## src/rtl/video_dram_pkg.sv

```systemverilog
// Shared types and constants for the video DRAM timing controller.
package video_dram_pkg;

  localparam int ROW_BITS   = 7;
  localparam int ADDR_BITS  = 14;
  localparam int REF_CYCLES = 2;
  localparam int CNT_W      = 2;

  typedef enum logic [2:0] {
    IDLE    = 3'd0,
    ROW     = 3'd1,
    COL     = 3'd2,
    PRE     = 3'd3,
    REF_ROW = 3'd4,
    REF_PRE = 3'd5
  } state_t;

endpackage

```

## src/rtl/video_dram_timing_controller.sv

```systemverilog
// DRAM strobe/address sequencer arbitrating refresh, video fetch and blitter accesses.
// Request/ack semantics: a request high on any CLK edge sets (or merges into) its pending flag;
// the matching ACK pulses for one clock in the last CAS clock of the access serving it.
module video_dram_timing_controller
  import video_dram_pkg::*;
#(
  parameter int CAS_CYCLES = 2,
  parameter int PRE_CYCLES = 1
) (
  input  logic                 CLK,
  input  logic                 RESET_AL,
  input  logic                 VID_REQ,
  input  logic [ADDR_BITS-1:0] AVAX,
  input  logic                 BLT_REQ,
  input  logic [ADDR_BITS-1:0] AVBX,
  input  logic                 BLT_WE,
  input  logic                 REFRESH_TICK,
  output logic [ROW_BITS-1:0]  MA,
  output logic                 RAS_AL,
  output logic                 CAS_AL,
  output logic                 WE_AL,
  output logic                 VID_ACK,
  output logic                 BLT_ACK,
  output logic                 BUSY,
  output state_t               DBG_STATE
);

  localparam logic [CNT_W-1:0] CAS_LAST = CNT_W'(CAS_CYCLES - 1);
  localparam logic [CNT_W-1:0] PRE_LAST = CNT_W'(PRE_CYCLES - 1);
  localparam logic [CNT_W-1:0] REF_LAST = CNT_W'(REF_CYCLES - 1);

  state_t               r_state, w_next;
  logic [CNT_W-1:0]     r_cnt, w_cnt_next;
  logic                 r_ref_pend, r_vid_pend, r_blt_pend;
  logic [ADDR_BITS-1:0] r_vid_addr, r_blt_addr, r_cur_addr, w_cur_addr;
  logic                 r_blt_we, r_cur_blt, r_cur_we, w_cur_blt, w_cur_we;
  logic                 w_sel_blt;
  logic [ROW_BITS-1:0]  r_ref_cnt, r_ma;
  logic                 r_ras_al, r_cas_al, r_we_al, r_vid_ack, r_blt_ack;
  logic                 w_acc_done, w_ref_done, w_vid_clr, w_blt_clr;

  assign w_acc_done = (r_state == COL) && (r_cnt == CAS_LAST);
  assign w_ref_done = (r_state == REF_ROW) && (r_cnt == REF_LAST);
  assign w_vid_clr  = w_acc_done && !r_cur_blt;
  assign w_blt_clr  = w_acc_done && r_cur_blt;

  // Same-edge requests are considered in IDLE, so arbitration looks through the flags.
  always_comb begin
    w_next    = r_state;
    w_sel_blt = 1'b0;
    case (r_state)
      IDLE: begin
        if (r_ref_pend || REFRESH_TICK)  w_next = REF_ROW;
        else if (r_vid_pend || VID_REQ)  w_next = ROW;
        else if (r_blt_pend || BLT_REQ) begin
          w_next    = ROW;
          w_sel_blt = 1'b1;
        end
      end
      ROW:     w_next = COL;
      COL:     if (w_acc_done) w_next = PRE;
      PRE:     if (r_cnt == PRE_LAST) w_next = IDLE;
      REF_ROW: if (w_ref_done) w_next = REF_PRE;
      REF_PRE: if (r_cnt == PRE_LAST) w_next = IDLE;
      default: w_next = IDLE;
    endcase
    w_cnt_next = (w_next == r_state) ? r_cnt + {{(CNT_W-1){1'b0}}, 1'b1} : '0;
  end

  always_comb begin
    w_cur_addr = r_cur_addr;
    w_cur_blt  = r_cur_blt;
    w_cur_we   = r_cur_we;
    if (r_state == IDLE) begin
      w_cur_blt = w_sel_blt;
      if (w_sel_blt) begin
        w_cur_addr = r_blt_pend ? r_blt_addr : AVBX;
        w_cur_we   = r_blt_pend ? r_blt_we : BLT_WE;
      end else begin
        w_cur_addr = r_vid_pend ? r_vid_addr : AVAX;
        w_cur_we   = 1'b0;
      end
    end
  end

  always_ff @(posedge CLK or negedge RESET_AL) begin
    if (!RESET_AL) begin
      r_state    <= IDLE;
      r_cnt      <= '0;
      r_ref_pend <= 1'b0;
      r_vid_pend <= 1'b0;
      r_blt_pend <= 1'b0;
      r_vid_addr <= '0;
      r_blt_addr <= '0;
      r_blt_we   <= 1'b0;
      r_cur_addr <= '0;
      r_cur_blt  <= 1'b0;
      r_cur_we   <= 1'b0;
      r_ref_cnt  <= '0;
    end else begin
      r_state    <= w_next;
      r_cnt      <= w_cnt_next;
      r_cur_addr <= w_cur_addr;
      r_cur_blt  <= w_cur_blt;
      r_cur_we   <= w_cur_we;
      // A flag that clears on this edge is free to be re-armed by a request on the same edge.
      if (REFRESH_TICK && (!r_ref_pend || w_ref_done)) r_ref_pend <= 1'b1;
      else if (w_ref_done)                              r_ref_pend <= 1'b0;
      if (VID_REQ && (!r_vid_pend || w_vid_clr)) begin
        r_vid_pend <= 1'b1;
        r_vid_addr <= AVAX;
      end else if (w_vid_clr) begin
        r_vid_pend <= 1'b0;
      end
      if (BLT_REQ && (!r_blt_pend || w_blt_clr)) begin
        r_blt_pend <= 1'b1;
        r_blt_addr <= AVBX;
        r_blt_we   <= BLT_WE;
      end else if (w_blt_clr) begin
        r_blt_pend <= 1'b0;
      end
      if (w_ref_done) r_ref_cnt <= r_ref_cnt + 7'd1;
    end
  end

  // Strobes are decoded from the next state so they change on the same edge as the FSM.
  always_ff @(posedge CLK or negedge RESET_AL) begin
    if (!RESET_AL) begin
      r_ma      <= '0;
      r_ras_al  <= 1'b1;
      r_cas_al  <= 1'b1;
      r_we_al   <= 1'b1;
      r_vid_ack <= 1'b0;
      r_blt_ack <= 1'b0;
    end else begin
      r_ras_al  <= !((w_next == ROW) || (w_next == COL) || (w_next == REF_ROW));
      r_cas_al  <= !(w_next == COL);
      r_we_al   <= !((w_next == COL) && w_cur_blt && w_cur_we);
      r_vid_ack <= (w_next == COL) && (w_cnt_next == CAS_LAST) && !w_cur_blt;
      r_blt_ack <= (w_next == COL) && (w_cnt_next == CAS_LAST) && w_cur_blt;
      case (w_next)
        ROW:     r_ma <= w_cur_addr[ROW_BITS-1:0];
        COL:     r_ma <= w_cur_addr[ADDR_BITS-1:ROW_BITS];
        REF_ROW: r_ma <= r_ref_cnt;
        default: r_ma <= r_ma;
      endcase
    end
  end

  assign MA        = r_ma;
  assign RAS_AL    = r_ras_al;
  assign CAS_AL    = r_cas_al;
  assign WE_AL     = r_we_al;
  assign VID_ACK   = r_vid_ack;
  assign BLT_ACK   = r_blt_ack;
  assign BUSY      = (r_state != IDLE);
  assign DBG_STATE = r_state;

endmodule
```

## config.mk

```make
export PLATFORM = asap7
export DESIGN_NAME = video_dram_timing_controller
export DESIGN_NICKNAME = d
export VERILOG_FILES = /design/src/rtl/video_dram_pkg.sv /design/src/rtl/video_dram_timing_controller.sv
export SDC_FILE = /design/constraint.sdc
export NUM_CORES = 1
export LEC_CHECK = 0
export ABC_CLOCK_PERIOD_IN_PS = 290
export BUFFER_PORTS_ARGS = -buffer_cell BUFx2_ASAP7_75t_R
export CAP_MARGIN = 5
export CORE_ASPECT_RATIO = 1.2
export CORE_MARGIN = 0.75
export CORE_UTILIZATION = 55
export CORNER = TC
export CTS_BUF_LIST = BUFx8_ASAP7_75t_R
export DETAILED_ROUTE_END_ITERATION = 10
export GPL_TIMING_DRIVEN = 0
export PLACE_DENSITY = 0.8
export SLEW_MARGIN = 40
export SYNTH_ARGS = -nofsm -noshare
export SYNTH_HDL_FRONTEND = slang
export SYNTH_SLANG_ARGS = --single-unit
```

## constraint.sdc

```tcl
# times in ps, capacitances in fF
create_clock -name CLK -period 290 [get_ports CLK]
set_input_delay 72.5 -clock CLK [delete_from_list [all_inputs] [get_ports CLK]]
set_output_delay 72.5 -clock CLK [all_outputs]
set_load 5 [all_outputs]
```

# Yosys cells after proc, flatten, opt, wreduce, memory -nomap -nowiden
# Index checks and enable logic that the tools add are counted.
# op_classes
mux,27
n_addsub,2
n_lt_le_gt_ge,0
n_mul,0
n_bitwise,0
shifts,0
eq_ne,11
div_mod_pow,0
reduce_logical,36
# op_table
operator,n
2-to-1 mux 14 bit,4
one-hot mux 7 bit (3 select lines),1
2-to-1 mux 3 bit,6
one-hot mux 3 bit (5 select lines),1
2-to-1 mux 1 bit,14
logical AND 1 bit,12
"equality test 3 x 2 -> 1 bit, second input constant",3
"equality test 3 bit, second input constant",3
logical NOT 1 bit,8
logical OR 1 bit,8
"adder 7 x 1 -> 7 bit, second input constant",1
"equality test 3 x 1 -> 1 bit, second input constant",2
nonzero test 2 bit,3
nonzero test 3 bit,2
"equality test 2 x 1 -> 1 bit, second input constant",2
equality test 3 bit,1
logical NOT 3 bit,1
"adder 2 x 1 -> 2 bit, second input constant",1
logical NOT 2 bit,1
2-to-1 mux 2 bit,1
OR reduction 2 bit,1
# totals
output_inout_bits,16
mem_count,0
ram_bits,0
mem_bits_ro,0
ff_bits,72
wordCells,94
latchBits,0

# Depth between registers and ports, before layout
# Gate-level depths: netlist of run 1.
# depth
depth_word,10
mapped_depth,10

# Least setup slack after synthesis of run 1
# OpenSTA, ideal clock, no wires.
# synth_path
kind,reg-to-reg
from,register r_state[1] (netlist: DBG_STATE[1])
to,register r_ma[5] (netlist: MA[5])
n_path_buf,3
slack_ps,-28.7
required_time_ps,271.1
stages_incl_launch_ff,10
arrival_ps,299.8
cell_sequence,DFFASRHQNx1 -> INVx2 -> AND3x1 -> BUFx2 -> OAI21x1 -> AO32x1 -> BUFx3 -> BUFx3 -> NAND2x1 -> OA22x2
# synth_via
elab_chain_len,6
word_cells_on_any_way,24
classes_between,eq/ne (8); mux (11); reduce/logical (5)
# synth_rtl
item,line,rtl
"start, declared",video_dram_timing_controller.sv:32,"state_t r_state, w_next;"
"start signal, assigned",video_dram_timing_controller.sv:101,r_state <= w_next;
"equality test 3 x 2 -> 1 bit, or another cell as far along","video_dram_timing_controller.sv:42, video_dram_timing_controller.sv:51",
"logical AND 1 bit, or another cell as far along",video_dram_timing_controller.sv:42,assign w_acc_done = (r_state == COL) && (r_cnt == CAS_LAST);
"2-to-1 mux 3 bit, on equally long branches","video_dram_timing_controller.sv:61, video_dram_timing_controller.sv:53, video_dram_timing_controller.sv:63",
one-hot mux 3 bit (5 select lines),video_dram_timing_controller.sv:51,case (r_state)
"equality test 3 bit, or another cell as far along",video_dram_timing_controller.sv:141,case (w_next)
one-hot mux 7 bit (3 select lines) or nonzero test 3 bit (tied branches),n/a,
"end signal, assigned",video_dram_timing_controller.sv:142,ROW: r_ma <= w_cur_addr[ROW_BITS-1:0];
"end signal, assigned",video_dram_timing_controller.sv:143,COL: r_ma <= w_cur_addr[ADDR_BITS-1:ROW_BITS];
"end signal, assigned",video_dram_timing_controller.sv:144,REF_ROW: r_ma <= r_ref_cnt;
"end, declared",video_dram_timing_controller.sv:38,"logic [ROW_BITS-1:0] r_ref_cnt, r_ma;"
# Several ways; a longest one is shown, not always the timed one.
# A chain may end at the register's enable or synchronous reset.

# Worst setup path after layout of run 1
# layout_path
from,register r_state[1] (netlist: DBG_STATE[1])
to,register r_blt_ack (netlist: BLT_ACK)
# layout_via
elab_chain_len,9
word_cells_on_any_way,24
classes_between,eq/ne (8); mux (10); reduce/logical (6)
# layout_rtl
item,line,rtl
equality test 3 x 2 -> 1 bit or equality test 3 bit (tied branches),"video_dram_timing_controller.sv:42, video_dram_timing_controller.sv:51, video_dram_timing_controller.sv:43",
"logical AND 1 bit, on equally long branches","video_dram_timing_controller.sv:42, video_dram_timing_controller.sv:43",
"2-to-1 mux 3 bit, on equally long branches","video_dram_timing_controller.sv:61, video_dram_timing_controller.sv:63",
one-hot mux 3 bit (5 select lines) *,video_dram_timing_controller.sv:51,
net w_next[0],video_dram_timing_controller.sv:32,
equality test 3 bit,video_dram_timing_controller.sv:67,"w_cnt_next = (w_next == r_state) ? r_cnt + {{(CNT_W-1){1'b0}}, 1'b1} : '0;"
2-to-1 mux 2 bit,video_dram_timing_controller.sv:67,
equality test 2 x 1 -> 1 bit,video_dram_timing_controller.sv:140,r_blt_ack <= (w_next == COL) && (w_cnt_next == CAS_LAST) && w_cur_blt;
logical AND 1 bit * (2 in series),video_dram_timing_controller.sv:140,
"end signal, assigned",video_dram_timing_controller.sv:140,
"end, declared",video_dram_timing_controller.sv:39,"logic r_ras_al, r_cas_al, r_we_al, r_vid_ack, r_blt_ack;"
# The timed path passes the listed nets; every way through them passes the cells marked *.

==> results of run 1 <==
==> through the flow <==
step / area [µm²] / hold WS, ps / utilization / std cells
after global routing: 71.3 / 37.3 / 0.693 / 622
after global placement: 66.6 / 65.4 / 0.647 / 584
after CTS: 70.8 / 37.9 / 0.688 / 619
final: 71.3 / 38.7 / 0.693 / 622
after detailed placement: 66.6 / 66.7 / 0.648 / 584
after floorplan: 60.6 / 45.8 / - / 453
==> cells in the final DEF, fill, tap and decap left out, types with 3 or more instances in the layout <==
cell type / Yosys / layout
NAND2x1: 83 / 82
DFFASRHQNx1: 72 / 72
TIEHIx1: 1 / 72
BUFx2: 14 / 59
OA21x2: 40 / 40
INVx1: 33 / 33
OA211x2: 22 / 22
BUFx3: 4 / 21
AND2x2: 15 / 14
BUFx6f: 5 / 12
BUFx8: 0 / 12
OR2x2: 9 / 9
OR3x1: 9 / 9
AND4x1: 9 / 9
AO32x1: 9 / 9
OR5x1: 8 / 8
OA22x2: 7 / 7
AOI211x1: 6 / 6
AO21x1: 7 / 5
INVx2: 1 / 4
XNOR2x2: 4 / 4
NOR2x1: 3 / 3
AO21x2: 1 / 3
OAI21x1: 3 / 3
==> power by group through the flow <==
stage          Combinational (mW)  Clock [mW]  Sequential [mW]
6_report                    0.795       0.246            0.459
5_1_grt                     0.827       0.256            0.464
4_1_cts                     0.790       0.247            0.459
3_5_place_dp                0.725           0            0.471
3_3_place_gp                0.717           0            0.469
2_1_floorplan               0.622           0            0.463
==> cell families (layout without fill, tap and decap cells) <==
kind of cell,count (synthesis),after routing
flip-flops,72,72
AO/OA/AOI/OAI,97,97
AND/OR/NAND/NOR,146,146
other,1,72
buffers and inverters,59,146
XOR/XNOR,7,7
==> layer usage <==
metal,GRT usage,share of wire,vias up
M1,-,-,1536
M2,0.231,0.33,2250
M3,0.229,0.55,226
M4,0.0170,0.088,40
M5,0.0406,0.035,0
M6,0,0,0
M7,0,0,-
==> final timing paths <==
check	slack, ps	start	depth (start not counted)	end
worst min-delay path	39	REFRESH_TICK	2	r_ref_pend$_DFFE_PN0P_
worst min register to register	66	r_cur_addr[0]$_DFF_PN0_	1	r_cur_addr[0]$_DFF_PN0_
worst max register to register	-19	DBG_STATE[1]$_DFF_PN0_	8	BLT_ACK$_DFF_PN0_
max in group asynchronous	145	RESET_AL	1	RAS_AL$_DFF_PN1_
worst max-delay path	-19	DBG_STATE[1]$_DFF_PN0_	8	BLT_ACK$_DFF_PN0_
min in group asynchronous	47	RESET_AL	1	r_ref_pend$_DFFE_PN0P_
==> layout make-up <==
cell class | instances | area (µm²)
multi-input cells | 250 | 26.3
tie cells | 72 | 3.15
clock inverters | 4 | 0.219
flip-flops and latches | 72 | 27.3
well taps | 82 | 2.39
clock buffers | 12 | 2.10
inverters | 36 | 1.75
plain buffers | 21 | 2.30
repair buffers | 73 | 5.80
fillers | 556 | 31.6
==> state kept, by name, indices dropped and copies added (netlist names) <==
name and count:
r_blt_addr 14, r_cur_addr 14, r_vid_addr 14, MA 7
r_ref_cnt 7, DBG_STATE 3, r_cnt 2, BLT_ACK 1
CAS_AL 1, RAS_AL 1, VID_ACK 1, WE_AL 1
r_blt_pend 1, r_blt_we 1, r_cur_blt 1, r_cur_we 1
r_ref_pend 1, r_vid_pend 1
==> timing repair <==
| item | 4_1_cts | 5_1_grt |
|---|---|---|
| resized for setup | 11 | 9 |
| setup endpoints to repair | 47 | 39 |
| setup buffers | 19 | 3 |
| pin swaps | 10 | 16 |
| cloned | 1 | 1 |
==> impl_results.md, run 1 <==
- Slew Limit Headroom: 0.409
- Via count normalized by instance count: ~6.5
- Number of hold-slack violations in the final timing report: 0
- Routed length per instance: between 1.5 and 2 µm
- Area growth from synthesis to layout: 24.5%
- Largest family of logic cells by synthesized area: simple AND/OR/NAND/NOR gates
- Start-to-end type of the worst setup path: flop to flop
- Core Region: about 100 µm²
- Max Fclk: approximately 3.2 GHz
- Post-synthesis sequential element count: 72
- Residual antenna-violating net count after detailed routing: 0
- Cell family with most CP delay: compound AO/OA/AOI/OAI gates
- Most area-hungry cell type in the Yosys netlist: DFFASRHQNx1
- Largest stage delay on the critical path: ~63 ps
- Number of H-tree levels: 3
- Total number of yosys warnings: 1
- Slew at the pin closest to its max-slew limit: 189 ps
- Worst vdd rail ir drop: between 8 and 9 mV
- Via count: 4052
- M2 Wirelength: approximately 370 µm
- Unrepaired setup endpoints after global routing: yes
- Largest net degree at the start of global routing: 73
- Hold WC Path Type: primary input to flop
- Buffering stage count on the worst path with inverters included: 2
- Worst path slowest cell: DFFASRHQNx1
- I/O pins: 50
- M4 WL: between 90 and 100 µm
- Combinational power share: 0.530
- CTS clock-pin slew for the worst setup and hold paths: around 16 ps
- Static Leak: between 50 and 60 nW
- Root buffer selected by CTS: BUFx8
- Maximum Capacitance Violations: 0
- DIE HEIGHT: between 10 and 15 µm
- Final Wtd Congestion: 0.559
- Count of distinct cell types in the synthesized netlist: 36
- Minimum clock period after layout: 309 ps
- Async S/R FF share, synth: 1.00
- Clock Tree Buf Depth: 2
- Sinks on Clock Net: 72
- Switching power: about 540 µW
- First-pass GRT wire length: 1800 µm
- Cell-internal power: 956 µW
- Largest fanout of any net on the critical path: 5
- Worst setup skew after layout: between 3 and 4 ps
- Ratio of cells with drive above 1 in the final layout: 0.409
- Data arrival time of the critical path: roughly 340 ps
- Share of Yosys cell area claimed by the top area cell type: 0.477
- Most frequently used cell type in the post-synthesis netlist: NAND2x1
- Simple-gate share of the synthesized area: 0.239
- Synthesized-area fraction occupied by xor and xnor cells: 0.0199
- Power per cell area: about 21000 nW/µm²
- Total clock buffers created by CTS: 9
- Switching part of the total power: 0.363
- CTS tree: built
- Gr usage total: 0.106
- Final clock period utilization by the worst path: 1.07
- Setup slack after placement: -25.0 ps
- Cells after synthesis: 382
- Total power after layout: roughly 1.5 mW
- Top_reg_cell synth: DFFASRHQNx1
- Fraction of the mapped netlist area in compound gates: 0.197
- Congestion Overflow GR: 0
- Sequential area share after synthesis: 0.477
- Type of origin of the critical path: flop
- Initial detailed-routing violation count: 90
- Top cells by count, synth: NAND2x1 (83), DFFASRHQNx1 (72), OA21x2 (40)
- # rows: 41
- Clock latency on the worst-skew pair: roughly 54 ps
- Total length of routed wires: between 1000 and 1500 µm
- Final setup viols: 12
- Required time of the critical path: ~330 ps
- Top area cells in the synthesized netlist: DFFASRHQNx1 (48%), NAND2x1 (13%), OA21x2 (7.1%)
- Vias in the first global route: just under 4000
- Final sum of negative setup slack: -124 ps
- Number of nets in the layout: 569
- Starting density of the core: 0.557
- Reg power frac: 0.306
- Final Max Slew Viols: 0
- Crit path cell chain: BUFx3, XOR2x2, OA211x2, BUFx6f, AO21x2, NAND2x1, OA21x2, AND4x1
- Run status: finished with violations
- DRC Markers: 0
- Detailed-routed wire length on M3: 619 µm
- Category of the worst setup path capture point: flop
- Width of the chip: ~11 µm
- Share of power burned in the clock network: 0.164
- Worst-case setup margin in the final layout: -18.9 ps
- Hpwl dp: 824 µm
- Count of port buffers added during placement: roughly 50
- Length of the first detailed-routing pass in iterations: 4
- Die area: ~140 µm²
- Post-CTS Hold Fix Bufs: 0
- Post-synthesis instance area: roughly 57 µm²
- Synthesized area divided by synthesized cell count: about 0.15 µm²
- Adder-cell area share of the yosys netlist: 0
- Antenna cell count: 0
- Violated checks: negative setup slack
(Power assumes the default switching activity.)
==> inputs of run 2 (changes only) <==
--- a/config.mk
+++ b/config.mk
@@ -9,13 +9,13 @@
 export BUFFER_PORTS_ARGS = -buffer_cell BUFx2_ASAP7_75t_R
 export CAP_MARGIN = 5
 export CORE_ASPECT_RATIO = 1.2
-export CORE_MARGIN = 0.75
 export CORE_UTILIZATION = 55
 export CORNER = TC
 export CTS_BUF_LIST = BUFx8_ASAP7_75t_R
 export DETAILED_ROUTE_END_ITERATION = 10
 export GPL_TIMING_DRIVEN = 0
 export PLACE_DENSITY = 0.8
+export RECOVER_POWER = 25
 export SLEW_MARGIN = 40
 export SYNTH_ARGS = -nofsm -noshare
 export SYNTH_HDL_FRONTEND = slang
==> impl_results.md, run 2 (same netlist as run 1, synthesis figures left out) <==
- Run status: finished with violations
- Violated checks: negative setup slack
- Clock latency on the worst-skew pair: 54 ps (about the same)
- Final Wtd Congestion: 0.548 (-1.9%)
- Area of the multi-input gates: 26.6 µm² (+1.2%)
- Vias in the first global route: 3883 (+0.60%)
- DIE HEIGHT: 13.2 µm (+3.9%)
- Total length of routed wires: 1180 µm (+4.5%)
- Power per cell area: 21400 nW/µm² (+1.7%)
- Number of hold-slack violations in the final timing report: 0 (unchanged)
- Most common cell after layout, fill and taps aside: NAND2x1
- Routed length per instance: 1.85 µm (+2.6%)
- First-pass GRT wire length: 1880 µm (+4.2%)
- Length in cells of the worst reg-to-reg path: 8 (unchanged)
- Final clock period utilization by the worst path: 1.05 (-0.0146)
- Initial detailed-routing violation count: 87 (-3.3%)
- Buffering stage count on the worst path with inverters included: 2 (unchanged)
- Static Leak: 60.4 nW (+5.1%)
- Via count: 4198 (+3.6%)
- Gr usage total: 0.0991 (-0.00684)
- Total power after layout: 1.57 mW (+4.4%)
- Sinks on Clock Net: 72 (unchanged)
- Length of the first detailed-routing pass in iterations: 4 (unchanged)
- Congestion Overflow GR: 0 (unchanged)
- Clock Tree Buf Depth: 2 (unchanged)
- Total number of cells along the worst setup path: 8 (unchanged)
- Hpwl dp: 838 µm (+1.7%)
- Unrepaired setup endpoints after global routing: yes
- Root buffer selected by CTS: BUFx8
- Minimum clock period after layout: 305 ps (-4.23 ps)
- Core Region: 102 µm² (-0.58%)
- Largest stage delay on the critical path: 62 ps (about the same)
- CTS clock-pin slew for the worst setup and hold paths: 16 ps (about the same)
- Required time of the critical path: 328 ps (+3 ps)
- Worst-case setup margin in the final layout: -14.7 ps (+4.23 ps)
- Width of the chip: 11.3 µm (+4.6%)
- Count of port buffers added during placement: 49 (unchanged)
- Number of nets in the layout: 581 (+2.1%)
- Registers with the most flip-flops: r_blt_addr (14), r_cur_addr (14), r_vid_addr (14)
- Data arrival time of the critical path: 343 ps (-2 ps)
- Die area: 149 µm² (+8.8%)
- Residual antenna-violating net count after detailed routing: 0 (unchanged)
- Worst vdd rail ir drop: 8.85 mV (+7.5%)
- I/O pins: 50 (unchanged)
- Via count normalized by instance count: 6.62 (+1.6%)
- Total clock buffers created by CTS: 9 (unchanged)
- Area growth from synthesis to layout: 27.8%
- CTS tree: built
- Hold WC Path Type: primary input to async pin
- DRC Markers: 0 (unchanged)
- Cell family with most CP delay: compound AO/OA/AOI/OAI gates
- Type of origin of the critical path: flop
- Largest net degree at the start of global routing: 73 (unchanged)
- Number of H-tree levels: 3 (unchanged)
- Area after DPL: 66.6 µm² (unchanged)
- Crit path cell chain: BUFx3, XOR2x2, OA211x2, BUFx6f, AO21x2, NAND2x1, OA21x2, AND4x1
- Final setup viols: 12 (unchanged)
- Slew at the pin closest to its max-slew limit: 110 ps (-79.0 ps)
- Antenna cell count: 0 (unchanged)
- Total of fill cells in the finished design: 526 (-5.4%)
- Category of the worst setup path capture point: flop
- Worst setup skew after layout: 3.94 ps (+0.642 ps)
- Slew Limit Headroom: 0.656 (+0.247)
- Maximum Capacitance Violations: 0 (unchanged)
- Final instance area: 73.1 µm² (+2.6%)
- Most frequent cells in the layout: NAND2x1 (76), DFFASRHQNx1 (72), TIEHIx1 (72)
- Starting density of the core: 0.560 (+0.00326)
- Final Max Slew Viols: 0 (unchanged)
- Start-to-end type of the worst setup path: flop to flop
- Post-CTS Hold Fix Bufs: 0 (unchanged)
- Count of placed standard cells in the final layout, fillers left out: 634 (+1.9%)
- Worst path slowest cell: DFFASRHQNx1
- DP Cell Count: 584 (unchanged)
- Max Fclk: 3.28 GHz (+1.4%)
- Register area: 27.3 µm² (unchanged)
- Final sum of negative setup slack: -128 ps (-4.29 ps)
- Largest fanout of any net on the critical path: 5 (unchanged)
- Ratio of cells with drive above 1 in the final layout: 0.435 (+0.0255)
- # rows: 41 (unchanged)
-- run 2: cell types whose count changed in the layout (fill, tap and decap cells not counted), sizes merged --
cell	change
INV	-1
BUF	+13
-- run 2: what timing repair did --
action / in CTS / in global routing
cloned: 2 / 2
endpoints found under the setup margin: 44 / 50
setup buffers: 20 / 9
gates resized for setup: 21 / 10
endpoints found under the hold margin: 0 / 0
pin swaps: 16 / 10
-- run 2: final cells by class --
| class | count | share of cell area |
|---|---|---|
| clock buffer | 13 | 0.0311 |
| sequential | 72 | 0.373 |
| inverter | 36 | 0.0239 |
| buffer | 22 | 0.0327 |
| tap | 82 | 0.0327 |
| tie | 72 | 0.0431 |
| multi-input combinational | 250 | 0.363 |
| timing repair buffer | 84 | 0.0979 |
| clock inverter | 3 | 0.00239 |
-- run 2: final timing paths --
check                                          from  slack [ps]                  endpoint
min                                        RESET_AL          22        r_cnt[0]$_DFF_PN0_
max reg2reg                  DBG_STATE[1]$_DFF_PN0_         -15         BLT_ACK$_DFF_PN0_
min reg2reg                r_ref_cnt[6]$_DFFE_PN0P_          66  r_ref_cnt[6]$_DFFE_PN0P_
max in group asynchronous                  RESET_AL         142          RAS_AL$_DFF_PN1_
min in group CLK                       REFRESH_TICK          41    r_ref_pend$_DFFE_PN0P_
max                          DBG_STATE[1]$_DFF_PN0_         -15         BLT_ACK$_DFF_PN0_
-- run 2: report_power, final --
| part | internal, mW | leakage, nW | switching, mW |
|---|---|---|---|
| sequential | 0.413 | 13.6 | 0.0467 |
| combinational | 0.435 | 43.6 | 0.414 |
| clock | 0.154 | 3.26 | 0.104 |
-- run 2: metrics by stage --
| stage | setup WS (ps) | utilization | hold slack, ps |
|---|---|---|---|
| 2_1_floorplan | -8.89 | - | 45.8 |
| 3_3_place_gp | -23.2 | 0.651 | 65.3 |
| 3_5_place_dp | -25.4 | 0.651 | 66.8 |
| 4_1_cts | -14.7 | 0.702 | 40.5 |
| 5_1_grt | -22.9 | 0.716 | 21.9 |
| 6_report | -14.7 | 0.716 | 21.9 |
-- run 2: layer usage --
layer	track usage	wire length, µm	vias to the layer above
M1	-	-	1560
M2	0.214	396	2339
M3	0.211	639	260
M4	0.0308	104	39
M5	0.0294	34	0
M6	0	0	0
M7	0	0	-
==> inputs of run 3 (changes only) <==
--- a/config.mk
+++ b/config.mk
@@ -20,3 +20,4 @@
 export SYNTH_ARGS = -nofsm -noshare
 export SYNTH_HDL_FRONTEND = slang
 export SYNTH_SLANG_ARGS = --single-unit
+export TNS_END_PERCENT = 30
==> impl_results.md, run 3 (same netlist as run 1, synthesis figures left out) <==
- Hold_ws: 12.9 ps (-8.96 ps)
- Most frequent cells in the layout: NAND2x1 (79), DFFASRHQNx1 (72), TIEHIx1 (72)
- Vias in the first global route: 3889 (+0.15%)
- Hold WC Path Type: primary input to async pin
- Number of hold-slack violations in the final timing report: 0 (unchanged)
- I/O pins: 50 (unchanged)
- Data arrival time of the critical path: 339 ps (-4 ps)
- Type of origin of the critical path: flop
- Violated checks: negative setup slack
- Routed length per instance: 1.87 µm (+1.1%)
- Clock Tree Buf Depth: 2 (unchanged)
- Worst path slowest cell: DFFASRHQNx1
- Root buffer selected by CTS: BUFx8
- Power per cell area: 21000 nW/µm² (-2.1%)
- Slew at the pin closest to its max-slew limit: 158 ps (+47.4 ps)
- Final clock period utilization by the worst path: 1.04 (-0.00571)
- Number of nets in the layout: 585 (+0.69%)
- DIE HEIGHT: 13.2 µm (unchanged)
- Total of fill cells in the finished design: 531 (+0.95%)
- Length of the first detailed-routing pass in iterations: 6 (+2)
- Final Max Slew Viols: 0 (unchanged)
- Clock latency on the worst-skew pair: 55 ps (about the same)
- Start-to-end type of the worst setup path: flop to flop
- Worst setup skew after layout: 4.41 ps (+0.475 ps)
- # rows: 41 (unchanged)
- Residual antenna-violating net count after detailed routing: 0 (unchanged)
- Core Region: 102 µm² (unchanged)
- Maximum Capacitance Violations: 0 (unchanged)
- Max Fclk: 3.30 GHz (+0.55%)
- Total clock buffers created by CTS: 9 (unchanged)
- Die area: 149 µm² (unchanged)
- Largest net degree at the start of global routing: 73 (unchanged)
- Reg2reg setup slack: -13 ps (+2 ps)
- Largest fanout of any net on the critical path: 10 (+5)
- Worst vdd rail ir drop: 8.59 mV (-2.9%)
- Minimum clock period after layout: 303 ps (-1.66 ps)
- Largest stage delay on the critical path: 60 ps (-2 ps)
- Cell family with most CP delay: simple AND/OR/NAND/NOR gates
- Initial detailed-routing violation count: 84 (-3.4%)
- Most common cell after layout, fill and taps aside: NAND2x1
- Width of the chip: 11.3 µm (unchanged)
- Final Wtd Congestion: 0.549 (+0.15%)
- Hpwl dp: 854 µm (+1.9%)
- Source of the worst register-to-register timing path: DBG_STATE[0]$_DFF_PN0_
- DRC Markers: 0 (unchanged)
- Run status: finished with violations
- Count of port buffers added during placement: 49 (unchanged)
- Crit path cell chain: BUFx6f, AND3x4, BUFx2, OR2x2, OR5x1, NAND2x2, OA22x2
- Area growth from synthesis to layout: 27.3%
- Required time of the critical path: 326 ps (-2 ps)
- Category of the worst setup path capture point: flop
- Congestion Overflow GR: 0 (unchanged)
- Unrepaired setup endpoints after global routing: yes
- Ratio of cells with drive above 1 in the final layout: 0.428 (-0.00698)
- Critical R2R Capture: MA[4]$_DFFE_PN0P_
- DP Cell Count: 584 (unchanged)
- Buffering stage count on the worst path with inverters included: 2 (unchanged)
- First-pass GRT wire length: 1890 µm (+0.64%)
- Count of placed standard cells in the final layout, fillers left out: 636 (+0.32%)
- Antenna cell count: 0 (unchanged)
- Final sum of negative setup slack: -97.7 ps (+30.6 ps)
- Length in cells of the worst reg-to-reg path: 7 (-1)
- Final setup viols: 13 (+1)
- Finished Core Util: 0.712 (-0.00314)
- Via count normalized by instance count: 6.56 (-0.96%)
- Static Leak: 60.3 nW (-0.15%)
- Sinks on Clock Net: 72 (unchanged)
- Registers with the most flip-flops: r_blt_addr (14), r_cur_addr (14), r_vid_addr (14)
- Total power after layout: 1.53 mW (-2.6%)
- CTS tree: built
- Number of H-tree levels: 3 (unchanged)
- Starting density of the core: 0.560 (unchanged)
- Worst-case setup margin in the final layout: -13.0 ps (+1.66 ps)
- Gr usage total: 0.100 (+0.00117)
- Slew Limit Headroom: 0.508 (-0.148)
- Total length of routed wires: 1190 µm (+1.4%)
- CTS clock-pin slew for the worst setup and hold paths: 15 ps (about the same)
- Via count: 4171 (-0.64%)
## run 3: how the worst max path moves through the flow
stage / to / slack, ps / cells past startpoint / start
finish: MA[4]$_DFFE_PN0P_ / -13 / 7 / DBG_STATE[0]$_DFF_PN0_
global route: BLT_ACK$_DFF_PN0_ / -20 / 8 / DBG_STATE[1]$_DFF_PN0_
global placement: r_cur_addr[12]$_DFF_PN0_ / -23 / 8 / VID_REQ
detailed placement: r_cur_addr[7]$_DFF_PN0_ / -25 / 8 / VID_REQ
floorplan: MA[5]$_DFFE_PN0P_ / -9 / 9 / DBG_STATE[1]$_DFF_PN0_
CTS: BLT_ACK$_DFF_PN0_ / -11 / 8 / DBG_STATE[1]$_DFF_PN0_
## run 3: through the flow
stage / cell area, µm² / setup WS, ps
2_1_floorplan: 60.6 / -8.95
3_5_place_dp: 66.6 / -24.8
4_1_cts: 70.6 / -11.4
3_3_place_gp: 66.6 / -23.1
5_1_grt: 72.8 / -20.3
6_report: 72.8 / -13.0
## run 3: area by class of cell
class                           count  area (µm²)  share of cell area
Buffer                             22        2.43              0.0334
Clock buffer                       10        1.75              0.0240
Clock inverter                      4       0.190             0.00260
Inverter                           36        1.78              0.0244
Multi-Input combinational cell    250        26.4               0.363
Sequential cell                    72        27.3               0.375
Tap cell                           82        2.39              0.0328
Tie cell                           72        3.15              0.0432
Timing Repair Buffer               87        7.32               0.101
Timing Repair inverter              1      0.0875             0.00120
## run 3: layer usage
| layer | track usage | up-vias | wire [µm] |
|---|---|---|---|
| M7 | 0 | - | 0 |
| M6 | 0 | 0 | 0 |
| M3 | 0.217 | 251 | 659 |
| M4 | 0.0280 | 46 | 109 |
| M2 | 0.211 | 2308 | 385 |
| M1 | - | 1566 | - |
| M5 | 0.0330 | 0 | 38 |
## run 3: report_power, final
part,internal (mW),leakage (nW),switching [mW]
Combinational,0.433,44.2,0.416
Sequential,0.413,13.6,0.0452
Clock,0.119,2.52,0.0989
Total,0.965,60.3,0.561
## run 3: what timing repair did
| item | CTS | global route |
|---|---|---|
| cloned | 2 | 2 |
| pin swaps | 21 | 11 |
| setup endpoints to repair | 47 | 47 |
| hold buffers | 0 | 0 |
| setup buffers | 17 | 16 |
| gates resized for setup | 20 | 9 |
